`src/rtl/half_softmax_sum_if.sv`:
```
// Handshake bundle between the exp2 stage, half_softmax_sum and the normalising divider.
// Input side: fire-and-forget in_valid/a with in_ready and sticky overflow status.
// Output side: out_valid/out_ready stream carrying out_data, out_sum and out_last.
interface half_softmax_sum_if;
    logic        in_valid;
    logic [15:0] a;
    logic        in_ready;
    logic        overflow;
    logic        out_valid;
    logic        out_ready;
    logic [15:0] out_data;
    logic [15:0] out_sum;
    logic        out_last;

    // Upstream/downstream environment view.
    modport master (
        output in_valid, a, out_ready,
        input  in_ready, overflow, out_valid, out_data, out_sum, out_last
    );

    // Block view.
    modport slave (
        input  in_valid, a, out_ready,
        output in_ready, overflow, out_valid, out_data, out_sum, out_last
    );
endinterface

```
`src/rtl/half_softmax_sum.sv`:
```
// half_add: IEEE half-precision adder, round-to-nearest-even, inf/NaN propagation.
// Latency 2 cycles from in_valid to out_valid, fully pipelined.
// No backpressure; every in_valid produces exactly one out_valid.
// Ports: clk, rst_n (async active-low), in_valid, a, b -> out_valid, c.
module half_add (
    input  logic        clk,
    input  logic        rst_n,
    input  logic        in_valid,
    input  logic [15:0] a,
    input  logic [15:0] b,
    output logic        out_valid,
    output logic [15:0] c
);
    logic        a_nan, b_nan, a_inf, b_inf;
    logic [15:0] x, y;          // x carries the larger magnitude
    logic [5:0]  ex, ey, d, e;
    logic [3:0]  dcl;
    logic [10:0] mx, my;
    logic [27:0] al;
    logic [13:0] my_al;
    logic [14:0] s;
    logic        rnd;
    logic [11:0] m;
    logic [15:0] res;

    always_comb begin
        a_nan = (a[14:10] == 5'h1F) && (a[9:0] != 10'd0);
        b_nan = (b[14:10] == 5'h1F) && (b[9:0] != 10'd0);
        a_inf = (a[14:10] == 5'h1F) && (a[9:0] == 10'd0);
        b_inf = (b[14:10] == 5'h1F) && (b[9:0] == 10'd0);

        // For finite halves the magnitude bits order the same way as the values.
        x = (a[14:0] >= b[14:0]) ? a : b;
        y = (a[14:0] >= b[14:0]) ? b : a;

        // Subnormals use exponent 1 with no hidden bit.
        ex = (x[14:10] == 5'd0) ? 6'd1 : {1'b0, x[14:10]};
        ey = (y[14:10] == 5'd0) ? 6'd1 : {1'b0, y[14:10]};
        mx = {x[14:10] != 5'd0, x[9:0]};
        my = {y[14:10] != 5'd0, y[9:0]};

        // Align the smaller operand; three extra bits are guard/round/sticky.
        d     = ex - ey;
        dcl   = (d > 6'd14) ? 4'd14 : d[3:0];
        al    = {my, 3'b000, 14'd0} >> dcl;
        my_al = {al[27:15], al[14] | (|al[13:0])};

        if (x[15] ^ y[15])
            s = {1'b0, mx, 3'b000} - {1'b0, my_al};
        else
            s = {1'b0, mx, 3'b000} + {1'b0, my_al};

        e = ex;
        if (s[14]) begin
            s = {1'b0, s[14:2], s[1] | s[0]};
            e = e + 6'd1;
        end
        // Left-normalise after cancellation, stopping at the subnormal exponent.
        for (int i = 0; i < 13; i++) begin
            if (!s[13] && (e > 6'd1)) begin
                s = s << 1;
                e = e - 6'd1;
            end
        end

        rnd = s[2] & (s[1] | s[0] | s[3]);
        m   = {1'b0, s[13:3]} + {11'd0, rnd};
        if (m[11]) begin
            m = {1'b0, m[11:1]};
            e = e + 6'd1;
        end

        if (a_nan || b_nan)
            res = 16'h7E00;
        else if (a_inf && b_inf)
            res = (a[15] != b[15]) ? 16'h7E00 : a;
        else if (a_inf)
            res = a;
        else if (b_inf)
            res = b;
        else if (s == 15'd0)
            res = {a[15] & b[15], 15'd0};   // exact cancellation gives +0 unless both are -0
        else if (e >= 6'd31)
            res = {x[15], 5'h1F, 10'd0};
        else
            res = {x[15], m[10] ? e[4:0] : 5'd0, m[9:0]};
    end

    logic        v1, v2;
    logic [15:0] r1, r2;

    always_ff @(posedge clk or negedge rst_n) begin
        if (!rst_n) begin
            v1 <= 1'b0;
            v2 <= 1'b0;
            r1 <= 16'h0000;
            r2 <= 16'h0000;
        end else begin
            v1 <= in_valid;
            r1 <= res;
            v2 <= v1;
            r2 <= r1;
        end
    end

    assign out_valid = v2;
    assign c         = r2;
endmodule

// half_softmax_sum: buffers VEC_LEN half exp results, sums them serially with half_add,
// then streams each buffered value paired with the vector sum.
// Latency: VEC_LEN*(1+L_add) cycles of summation after the last accept, then one beat per cycle.
// Backpressure: none on input (drops set sticky overflow); output held stable while out_ready=0.
// Ports: clk, rst (async active-high), bus (half_softmax_sum_if.slave).
module half_softmax_sum #(
    parameter int VEC_LEN = 16,
    parameter int IDX_W   = 4
) (
    input  logic               clk,
    input  logic               rst,
    half_softmax_sum_if.slave  bus
);
    if (VEC_LEN < 2 || (1 << IDX_W) < VEC_LEN) begin : g_param_check
        $error("half_softmax_sum: bad VEC_LEN/IDX_W");
    end

    localparam logic [IDX_W-1:0] LAST = IDX_W'(VEC_LEN - 1);

    typedef enum logic [1:0] {FILL, ISSUE, WAIT, DRAIN} state_t;

    state_t           state;
    logic [15:0]      vec_buf [VEC_LEN];
    logic [IDX_W-1:0] wr_idx;
    logic [IDX_W-1:0] rd_idx;
    logic [IDX_W-1:0] nxt_rd;
    logic [15:0]      acc;

    logic             add_in_vld;
    logic             add_out_vld;
    logic [15:0]      add_b;
    logic [15:0]      add_c;

    assign nxt_rd     = rd_idx + 1'b1;
    assign add_in_vld = (state == ISSUE);
    assign add_b      = vec_buf[rd_idx];

    // Reset also clears the adder pipeline so no stale result can reach acc.
    half_add u_add (
        .clk       (clk),
        .rst_n     (~rst),
        .in_valid  (add_in_vld),
        .a         (acc),
        .b         (add_b),
        .out_valid (add_out_vld),
        .c         (add_c)
    );

    // Element storage needs no reset: it is always written before it is read.
    always_ff @(posedge clk) begin
        if (state == FILL && bus.in_valid)
            vec_buf[wr_idx] <= bus.a;
    end

    always_ff @(posedge clk or posedge rst) begin
        if (rst) begin
            state         <= FILL;
            wr_idx        <= '0;
            rd_idx        <= '0;
            acc           <= 16'h0000;
            bus.in_ready  <= 1'b1;
            bus.overflow  <= 1'b0;
            bus.out_valid <= 1'b0;
            bus.out_last  <= 1'b0;
            bus.out_data  <= 16'h0000;
            bus.out_sum   <= 16'h0000;
        end else begin
            // Anything arriving outside FILL is dropped and flagged.
            if (bus.in_valid && state != FILL)
                bus.overflow <= 1'b1;

            case (state)
                FILL: begin
                    if (bus.in_valid) begin
                        if (wr_idx == LAST) begin
                            wr_idx       <= '0;
                            rd_idx       <= '0;
                            acc          <= 16'h0000;
                            bus.in_ready <= 1'b0;
                            state        <= ISSUE;
                        end else begin
                            wr_idx <= wr_idx + 1'b1;
                        end
                    end
                end

                ISSUE: state <= WAIT;

                WAIT: begin
                    if (add_out_vld) begin
                        acc <= add_c;
                        if (rd_idx == LAST) begin
                            // Pre-load the first beat so outputs come straight from flops.
                            rd_idx        <= '0;
                            bus.out_valid <= 1'b1;
                            bus.out_data  <= vec_buf[0];
                            bus.out_sum   <= add_c;
                            bus.out_last  <= 1'b0;
                            state         <= DRAIN;
                        end else begin
                            rd_idx <= nxt_rd;
                            state  <= ISSUE;
                        end
                    end
                end

                DRAIN: begin
                    if (bus.out_ready) begin
                        if (rd_idx == LAST) begin
                            rd_idx        <= '0;
                            bus.out_valid <= 1'b0;
                            bus.out_last  <= 1'b0;
                            bus.in_ready  <= 1'b1;
                            state         <= FILL;
                        end else begin
                            rd_idx       <= nxt_rd;
                            bus.out_data <= vec_buf[nxt_rd];
                            bus.out_last <= (nxt_rd == LAST);
                        end
                    end
                end

                default: state <= FILL;
            endcase
        end
    end
endmodule

```
`src/flat_wrapper.sv`:
```
// flat-port wrapper written by rule: the top's interface ports become plain ports
module half_softmax_sum_flat 
#(
    parameter int VEC_LEN = 16,
    parameter int IDX_W   = 4
)
  (clk, rst, bus_in_valid, bus_a, bus_out_ready, bus_in_ready, bus_overflow, bus_out_valid, bus_out_data, bus_out_sum, bus_out_last);
  half_softmax_sum_if bus_i ();
  input  logic clk;
  input  logic rst;
  input wire logic [$bits(bus_i.in_valid)-1:0] bus_in_valid;
  input wire logic [$bits(bus_i.a)-1:0] bus_a;
  input wire logic [$bits(bus_i.out_ready)-1:0] bus_out_ready;
  output wire logic [$bits(bus_i.in_ready)-1:0] bus_in_ready;
  output wire logic [$bits(bus_i.overflow)-1:0] bus_overflow;
  output wire logic [$bits(bus_i.out_valid)-1:0] bus_out_valid;
  output wire logic [$bits(bus_i.out_data)-1:0] bus_out_data;
  output wire logic [$bits(bus_i.out_sum)-1:0] bus_out_sum;
  output wire logic [$bits(bus_i.out_last)-1:0] bus_out_last;
  assign bus_i.in_valid = bus_in_valid;
  assign bus_i.a = bus_a;
  assign bus_i.out_ready = bus_out_ready;
  assign bus_in_ready = bus_i.in_ready;
  assign bus_overflow = bus_i.overflow;
  assign bus_out_valid = bus_i.out_valid;
  assign bus_out_data = bus_i.out_data;
  assign bus_out_sum = bus_i.out_sum;
  assign bus_out_last = bus_i.out_last;
  half_softmax_sum #(.VEC_LEN(VEC_LEN), .IDX_W(IDX_W)) u_core (.clk(clk), .rst(rst), .bus(bus_i));
endmodule
```
`config.mk`:
```
export PLATFORM = asap7
export DESIGN_NAME = half_softmax_sum_flat
export DESIGN_NICKNAME = d
export VERILOG_FILES = /design/src/rtl/half_softmax_sum_if.sv /design/src/rtl/half_softmax_sum.sv /design/src/flat_wrapper.sv
export SDC_FILE = /design/constraint.sdc
export NUM_CORES = 1
export LEC_CHECK = 0
export ABC_AREA = 1
export BUFFER_PORTS_ARGS = -buffer_cell BUFx2_ASAP7_75t_R
export CORE_MARGIN = 3
export CORE_UTILIZATION = 45
export CORNER = BC
export CTS_CLUSTER_DIAMETER = 40
export DETAILED_ROUTE_END_ITERATION = 6
export GPL_TIMING_DRIVEN = 0
export MAX_ROUTING_LAYER = M5
export PLACE_DENSITY_LB_ADDON = 0.05
export SYNTH_ARGS = -nofsm -noshare
export SYNTH_HDL_FRONTEND = slang
export SYNTH_SLANG_ARGS = --single-unit
```
`constraint.sdc`:
```
# times in ps, capacitances in fF
create_clock -name clk -period 1910 [get_ports clk]
set_clock_uncertainty 5 [all_clocks]
set_input_delay 382 -clock clk [delete_from_list [all_inputs] [get_ports clk]]
set_output_delay 382 -clock clk [all_outputs]
set_load 5 [all_outputs]
```
==> impl_metrics.tcl, run 1 <==
set metrics [dict create \
    setup_viol 0 \
    final_cell_area_sq_um 476 \
    track_usage_pct 15.8 \
    status "finished clean" \
    fmax_mhz 597 \
    std_cell_rows 116 \
    crit_slowest_cell "DFFASRHQNx1" \
    place_area_sq_um 467 \
    routabilityCongestion 0.759 \
    worst-slew-pin-transition_ps 118 \
    drive_gt1_share_pct 15.3 \
    grt_use_m3_pct 26.2 \
    yosysSeqAreaShare_pct 24.6 \
    grt_pass1_wl_um 20900 \
    drc 0 \
    synth_xor_area_share_pct 2.32 \
    postSynthAreaPerCell_sq_um 0.113 \
    grt_overflow 0 \
    synth_comb_area_leader "compound AO/OA/AOI/OAI gates" \
    vias 36500 \
    antennaDiodeCount 0 \
    timing.rr.start "u_core.rd_idx[2]" \
    powerDensity_mw_per_mm2 1030 \
    critPathKind "reg2reg" \
    clock-sinks 352 \
    dp.final_hpwl_um 11900 \
    vdd_drop_max_v 0.000789 \
    synthSimpleGateAreaFrac_pct 30.8 \
    setup_ws_ps 234 \
    netlist_instances 4001 \
    ant_nets 0 \
    wire_per_inst_um 3.39 \
    tns_ps 0 \
    fp.dieH_um 37.6 \
    period_share_pct 87.8 \
    io_buffers 44 \
    worstHoldStart "u_core.u_add.r1[2]" \
    grt_pass1_vias 30300 \
    dpl_worst_slack_ps 253 \
    synth_compound_area_share_pct 32.5 \
    ys_ff_latch 352 \
    required_ps 1960 \
    synth_warnings 1 \
    synth_area_leaders "DFFHQNx1, NOR2x1, OAI21x1, NAND2x1, DFFASRHQNx1" \
    wl_um 15100 \
    cp_common_cell "NAND2x1" \
    finalHoldViolCount 0 \
    globalRoute.busiestLayer "M2" \
    clock_path_buffers 3 \
    synth_cell_types 45 \
    cts_root_buf "BUFx8" \
    crit_path_start_kind "register" \
    dr_wl_m4_um 1550 \
    cpLargestDelayFamily "simple AND/OR/NAND/NOR gates" \
    cp_slowest_stage_delay_ps 42 \
    nFillCells 5765 \
    rr_worst_depth 77 \
    io_pins 56 \
    worst-path-stages 77 \
    drtIter0Drc 781 \
    synth-async-reset-ratio_pct 27.3 \
    die_x_um 37.6 \
    wl_m2_um 5580 \
    multi_input_area_sq_um 296 \
    use_m4_pct 3.35 \
    cts_buffers 20 \
    grtUsagem2_pct 26.8 \
    synthDominantCellAreaShare_pct 16.6 \
    worst-path-max-fanout 10 \
    via_per_inst 8.18 \
    ff_latch_area_sq_um 111 \
    grt_max_degree 38 \
    clk_pin_slew_ps 16 \
    power.leakage_nw 327 \
    critPathBufInv 12 \
    start_util_pct 45.5 \
    core_area_sq_um 989 \
    worstSkewPairLatency_ps 76 \
    critPathLaunch "u_core.rd_idx[2]" \
    synthesis.area_sq_um 451 \
    die-area_sq_mm 0.00142 \
    fin_crit_ps 1676 \
    synthToLayoutAreaGrowth_pct 5.64 \
    synth_fa_ha_area_share_pct 0.0583 \
    rsz0062_at_grt "false" \
    cp_data_arrival_time_ps 1726 \
    nets 4184 \
    hold_depth 1 \
    end_kind "register" \
    wl_m3_um 7530 \
    maxCapViolCount 0 \
    synth_top_area_cell "DFFHQNx1" \
    post-cts-setup-buffer-count 0 \
    hold_class "reg2reg" \
    relSlewSlack_pct 63.2 \
    slew_violations 0 \
    holdBufCountCts 0 \
    h-tree-depth 1 \
    synth_ff_type "DFFHQNx1" \
    tritoncts "done" \
    firstDrtPassIters 6 \
    post_cts_resized 0 \
]
kinds of logic after synthesis:
group / Yosys count
adder cells (fa/ha/maj): 2
other: 1
flip-flops: 352
AO/OA/AOI/OAI: 1335
XOR/XNOR: 65
buffers and inverters: 800
AND/OR/NAND/NOR: 1446
cell usage after synthesis (25+ instances only):
cell / n
AND2x2: 77
AND3x1: 70
AO21x1: 395
AO221x1: 54
AO22x1: 59
AOI21x1: 303
BUFx2: 167
BUFx3: 25
DFFASRHQNx1: 96
DFFHQNx1: 256
INVx1: 566
NAND2x1: 433
NAND3x1: 94
NOR2x1: 647
NOR3x1: 36
OA21x2: 120
OAI21x1: 349
XOR2x2: 59
where the power goes:
part | total (mW) | switching, mW | internal [mW]
clock | 0.232 | 0.108 | 0.124
combinational | 0.0106 | 0.00886 | 0.00145
sequential | 0.247 | 0.00000000000000000103 | 0.247
stage by stage:
step | utilization, % | cells | power (mW) | hold slack [ps]
2_1_floorplan | - | 4096 | 0.263 | 25.8
3_3_place_gp | 47.1 | 4431 | 0.266 | 26.1
3_5_place_dp | 47.2 | 4433 | 0.266 | 26.2
4_1_cts | 48.1 | 4468 | 0.490 | 17.3
5_1_grt | 48.1 | 4468 | 0.497 | 20.8
6_report | 48.1 | 4468 | 0.490 | 20.7
state kept, by name, indices dropped and copies added (netlist names):
| name | count |
|---|---|
| u_core.u_add.c | 16 |
| u_core.bus.out_sum | 16 |
| u_core.state | 2 |
| u_core.acc | 16 |
| u_core.u_add.v1 | 1 |
| u_core.u_add.out_valid | 1 |
| u_core.bus.overflow | 1 |
| u_core.bus.in_ready | 1 |
| u_core.bus.out_last | 1 |
| u_core.vec_buf | 256 |
| u_core.u_add.r1 | 16 |
| u_core.bus.out_valid | 1 |
| u_core.rd_idx | 4 |
| u_core.bus.out_data | 16 |
| u_core.wr_idx | 4 |
layer usage:
metal / up-vias / share of wire [%]
M4: 295 / 10
M5: 0 / 3.2
M2: 20600 / 37
M6: 0 / 0
M1: 13300 / -
M3: 2309 / 50
M7: - / 0
cell usage in the layout, fill, tap and decap left out, drive strengths merged, types with 17 or more instances in the layout:
master,n
AND2,77
AND3,70
AO21,395
AO22,59
AO221,54
AOI21,303
BUF,298
DFFASRHQN,96
DFFHQN,256
INV,582
NAND2,447
NAND3,96
NOR2,660
NOR3,36
OA21,120
OAI21,349
OAI22,17
TIEHI,96
XOR2,60
worst paths after layout:
path | to | slack [ps]
worst max-delay path | u_core.u_add.r1[14] | 234
worst min-delay path | u_core.u_add.c[2] | 21
worst max register to register | u_core.u_add.r1[14] | 234
worst min register to register | u_core.u_add.c[2] | 21
max in group asynchronous | u_core.acc[3] | 1493
min in group asynchronous | u_core.u_add.out_valid | 327
final cells by class:
cell class	instances	share of cell area [%]
clock buffer	30	1.73
inverter	578	5.36
clock inverter	5	0.141
tap	291	1.78
buffer	222	3.83
tie	96	0.882
sequential	352	23.3
timing repair buffer	46	0.809
multi-input combinational	2848	62.1
Power figures use the tool's default switching activity.
==> inputs of run 2 (changes only) <==
BUFFER_PORTS_ARGS = not set   (was -buffer_cell BUFx2_ASAP7_75t_R)
DONT_BUFFER_PORTS = 1   (was not set)
SLEW_MARGIN = 5   (was not set)
==> run 2 against run 1 <==
Against the previous run: die area unchanged; sequential power about the same; sequential share of layout area rose by 0.20 points; cell count down 0.96%; clock power fell by 7%; final area decreased by 0.85%; non-clock buffer count is 44 lower; largest cell class unchanged; largest power group unchanged.
==> impl_metrics.tcl, run 2 (synthesized netlist as in run 1, its figures left out) <==
set metrics [dict create \
    cp_data_arrival_time_ps 1729 \
    pwr-share-comb_pct 2.0 \
    start_util_pct 45.5 \
    drc 0 \
    maxCapViolCount 0 \
    swShare_pct 25.3 \
    ff_latch_area_sq_um 111 \
    grt_max_degree 38 \
    crit_slowest_cell "DFFASRHQNx1" \
    nets 4140 \
    p_int_mw 0.352 \
    clock_path_buffers 3 \
    vias 36400 \
    holdBufCountCts 0 \
    status "finished clean" \
    period_share_pct 87.8 \
    fin_total_pwr_mw 0.472 \
    track_usage_pct 16.0 \
    relSlewSlack_pct 63.6 \
    setup_viol 0 \
    std_cell_rows 116 \
    dp_cells 4389 \
    required_ps 1963 \
    post-cts-setup-buffer-count 0 \
    post_cts_resized 0 \
    place_area_sq_um 464 \
    critPathKind "reg2reg" \
    via_per_inst 8.23 \
    die_x_um 37.6 \
    slew_violations 0 \
    power.leakage_nw 323 \
    io_buffers 0 \
    drtIter0Drc 611 \
    drive_gt1_share_pct 14.4 \
    worst-path-max-fanout 10 \
    grt_overflow 0 \
    dp.final_hpwl_um 11900 \
    p_clk_share_pct 45.6 \
    antennaDiodeCount 0 \
    final_cell_mix "NOR2x1, INVx1, NAND2x1" \
    fp.dieH_um 37.6 \
    end_kind "register" \
    synthToLayoutAreaGrowth_pct 4.74 \
    fin_crit_ps 1676 \
    clk_pin_slew_ps 17 \
    core_area_sq_um 989 \
    powerDensity_mw_per_mm2 1000 \
    cp_slowest_stage_delay_ps 42 \
    hold_class "reg2reg" \
    final_common_cell "NOR2x1" \
    vdd_drop_max_v 0.000693 \
    critPathBufInv 12 \
    worst-slew-pin-transition_ps 117 \
    final_cells 4425 \
    tns_ps 0 \
    final_cell_area_sq_um 472 \
    hold_slack_ps 22.6 \
    io_pins 56 \
    rsz0062_at_grt "false" \
    cts_root_buf "BUFx8" \
    wire_per_inst_um 3.45 \
    multi_input_area_sq_um 296 \
    fmax_mhz 597 \
    tritoncts "done" \
    largest_reg_flops 256 \
    cts_buffers 20 \
    worstSkewPairLatency_ps 77 \
    clock-sinks 352 \
    final_core_util_pct 47.7 \
    nFillCells 5747 \
    ant_nets 0 \
    finalHoldViolCount 0 \
    cp_common_cell "NAND2x1" \
    largest-register "u_core.vec_buf" \
    grt_pass1_vias 30400 \
    routabilityCongestion 0.753 \
    die-area_sq_mm 0.00142 \
    cpLargestDelayFamily "simple AND/OR/NAND/NOR gates" \
    wl_um 15300 \
    firstDrtPassIters 4 \
    crit_path_start_kind "register" \
    switching_power_mw 0.119 \
    dpl_worst_slack_ps 251 \
    setup_ws_ps 234 \
    h-tree-depth 1 \
    seq_power_share_pct 52.3 \
    grt_pass1_wl_um 21200 \
]
## run 2: cell type report
class	instances	share of cell area, %
multi-input cells	2848	62.7
flip-flops and latches	352	23.5
inverters	578	5.40
well taps	291	1.80
repair buffers	2	0.136
clock buffers	24	1.43
plain buffers	222	3.86
clock inverters	12	0.275
tie cells	96	0.890
## run 2: power by group through the flow
stage / clock [mW] / sequential (mW) / combinational, mW
after floorplan: 0 / 0.256 / 0.00718
after global placement: 0 / 0.256 / 0.00890
after detailed placement: 0 / 0.256 / 0.00955
after CTS: 0.215 / 0.247 / 0.00955
after global routing: 0.223 / 0.247 / 0.0101
final: 0.215 / 0.247 / 0.00967
## run 2: layer usage
layer	wire length [um]	part of all wire, %	up-vias	global-route usage (%)
M1	-	-	13200	-
M2	5730	38	20700	27.8
M3	7730	51	2240	26.9
M4	1360	8.9	296	2.38
M5	444	2.9	0	2.09
M6	0	0	0	-
M7	0	0	-	-
## run 2: worst register-to-register path: cells and delay by family (launching register included)
kind / cells / stage delay (ps)
simple gates: 39 / 681
buf+inv: 12 / 332
xor+xnor: 4 / 125
flops: 1 / 42
compound gates: 22 / 476
## run 2: final timing paths
kind | start | slack (ps) | endpoint | cells after the start
max | u_core.rd_idx[2] | 234 | u_core.u_add.r1[14] | 77
max reg2reg | u_core.rd_idx[2] | 234 | u_core.u_add.r1[14] | 77
min | u_core.u_add.r1[0] | 23 | u_core.u_add.c[0] | 1
min reg2reg | u_core.u_add.r1[0] | 23 | u_core.u_add.c[0] | 1
max in group asynchronous | rst | 1508 | u_core.bus.out_data[12] | 2
min in group asynchronous | rst | 312 | u_core.bus.out_valid | 1
==> inputs of run 3 (changes only) <==
CORE_UTILIZATION = 30   (was 45)
==> run 3 against run 2 <==
Against the previous run: final area up 0.94%; largest cell class unchanged; total power up 5.5%; combinational power down 0.4%; register-to-register slack worse by 28 ps; hold slack worse by 0.055 ps; die area up 41%; wire length up 16%; critical path type unchanged; clock power up 12%; flip-flop and latch count unchanged; global-route usage down 2.7 points.
==> impl_metrics.tcl, run 3 (synthesized netlist as in run 1, its figures left out) <==
set metrics [dict create \
    status "finished clean" \
    final_common_cell "NOR2x1" \
    final_cells 4494 \
    power.leakage_nw 324 \
    worst-slew-pin-transition_ps 109 \
    crit_path_start_kind "register" \
    grt_pass1_wl_um 23600 \
    critPathKind "reg2reg" \
    clk_pin_slew_ps 18 \
    dp.final_hpwl_um 13800 \
    firstDrtPassIters 5 \
    powerDensity_mw_per_mm2 1050 \
    core_area_sq_mm 0.00148 \
    io_pins 56 \
    cp_data_arrival_time_ps 1758 \
    slew_violations 0 \
    antennaDiodeCount 0 \
    track_usage_pct 13.3 \
    period_share_pct 89.2 \
    setup_viol 0 \
    cts_buffers 22 \
    end_kind "register" \
    synthToLayoutAreaGrowth_pct 5.72 \
    grt_max_degree 51 \
    vias 36100 \
    relSlewSlack_pct 66.0 \
    h-tree-depth 1 \
    std_cell_rows 142 \
    cp_slowest_stage_delay_ps 52 \
    nFillCells 7735 \
    clock_path_buffers 3 \
    fmax_mhz 587 \
    wire_per_inst_um 3.95 \
    tritoncts "done" \
    vdd_drop_max_v 0.000851 \
    required_ps 1964 \
    cp_common_cell "NOR2x1" \
    fin_crit_ps 1704 \
    hold_class "reg2reg" \
    largest-register "u_core.vec_buf" \
    dp_cells 4454 \
    cts_root_buf "BUFx8" \
    crit_slowest_cell "DFFASRHQNx1" \
    via_per_inst 8.03 \
    final_cell_mix "NOR2x1, INVx1, NAND2x1" \
    finalHoldViolCount 0 \
    largest_reg_flops 256 \
    tns_ps 0 \
    worst-path-max-fanout 10 \
    drtIter0Drc 565 \
    drive_gt1_share_pct 14.5 \
    wl_um 17700 \
    ant_nets 0 \
    nets 4142 \
    holdBufCountCts 0 \
    fp.dieH_um 44.8 \
    maxCapViolCount 0 \
    die_x_um 44.8 \
    clock-sinks 352 \
    die-area_sq_mm 0.00200 \
    io_buffers 0 \
    grt_pass1_vias 30400 \
    post-cts-setup-buffer-count 0 \
    drc 0 \
    worstSkewPairLatency_ps 79 \
    rsz0062_at_grt "false" \
    post_cts_resized 0 \
    start_util_pct 30.4 \
    routabilityCongestion 0.706 \
    grt_overflow 0 \
]
run 3: cell types whose count changed in the layout (fill, tap and decap cells not counted), sizes merged:
cell / before / now
CKINVDC: 1 / 7
INV: 589 / 587
run 3: layout make-up:
cell class | instances | area, sq um | share of cell area (%)
Tap cell | 356 | 10.4 | 2.18
Timing Repair Buffer | 2 | 0.642 | 0.135
Multi-Input combinational cell | 2848 | 296 | 62.1
Tie cell | 96 | 4.20 | 0.882
Clock buffer | 24 | 7.38 | 1.55
Sequential cell | 352 | 111 | 23.3
Inverter | 578 | 25.5 | 5.36
Clock inverter | 16 | 3.21 | 0.673
Buffer | 222 | 18.2 | 3.82
run 3: layer usage:
metal	global-route usage, %	vias up	wire length [um]
M1	-	13200	-
M2	23.2	21100	7240
M3	22.2	1567	8960
M4	2.40	207	1190
M5	1.28	0	354
M6	-	0	0
M7	-	-	0
run 3: worst max-delay path: cells and delay by family (launching register included):
kind,cells,cell delay [ps]
AO/OA/AOI/OAI,22,484
AND/OR/NAND/NOR,40,683
buffers and inverters,9,245
flip-flops,1,52
XOR/XNOR,5,161
run 3: report_power, final:
part | total, mW | switching, mW | internal [mW] | leakage (nW)
Clock | 0.241 | 0.124 | 0.118 | 8.86
Sequential | 0.247 | 0.00000000000000000139 | 0.247 | 47.8
Combinational | 0.00963 | 0.00822 | 0.00114 | 268
run 3: final timing paths:
path,from,end,slack (ps),cells after the start
worst max-delay path,u_core.rd_idx[1],u_core.u_add.r1[8],206,76
worst min-delay path,u_core.u_add.r1[3],u_core.u_add.c[3],23,1
worst max register to register,u_core.rd_idx[1],u_core.u_add.r1[8],206,76
worst min register to register,u_core.u_add.r1[3],u_core.u_add.c[3],23,1
max in group asynchronous,rst,u_core.acc[13],1492,3
min in group asynchronous,rst,u_core.wr_idx[3],289,1
run 3: through the flow:
step           area [sq um]  utilization [%]  worst slack [ps]  total power, mW  hold WS [ps]
2_1_floorplan           455                -               439            0.263          25.8
3_3_place_gp            465             31.3               214            0.265          25.9
3_5_place_dp            466             31.4               215            0.265          26.2
4_1_cts                 476             32.1               210            0.501          21.6
5_1_grt                 476             32.1               125            0.508          23.8
6_report                476             32.1               206            0.498          22.5
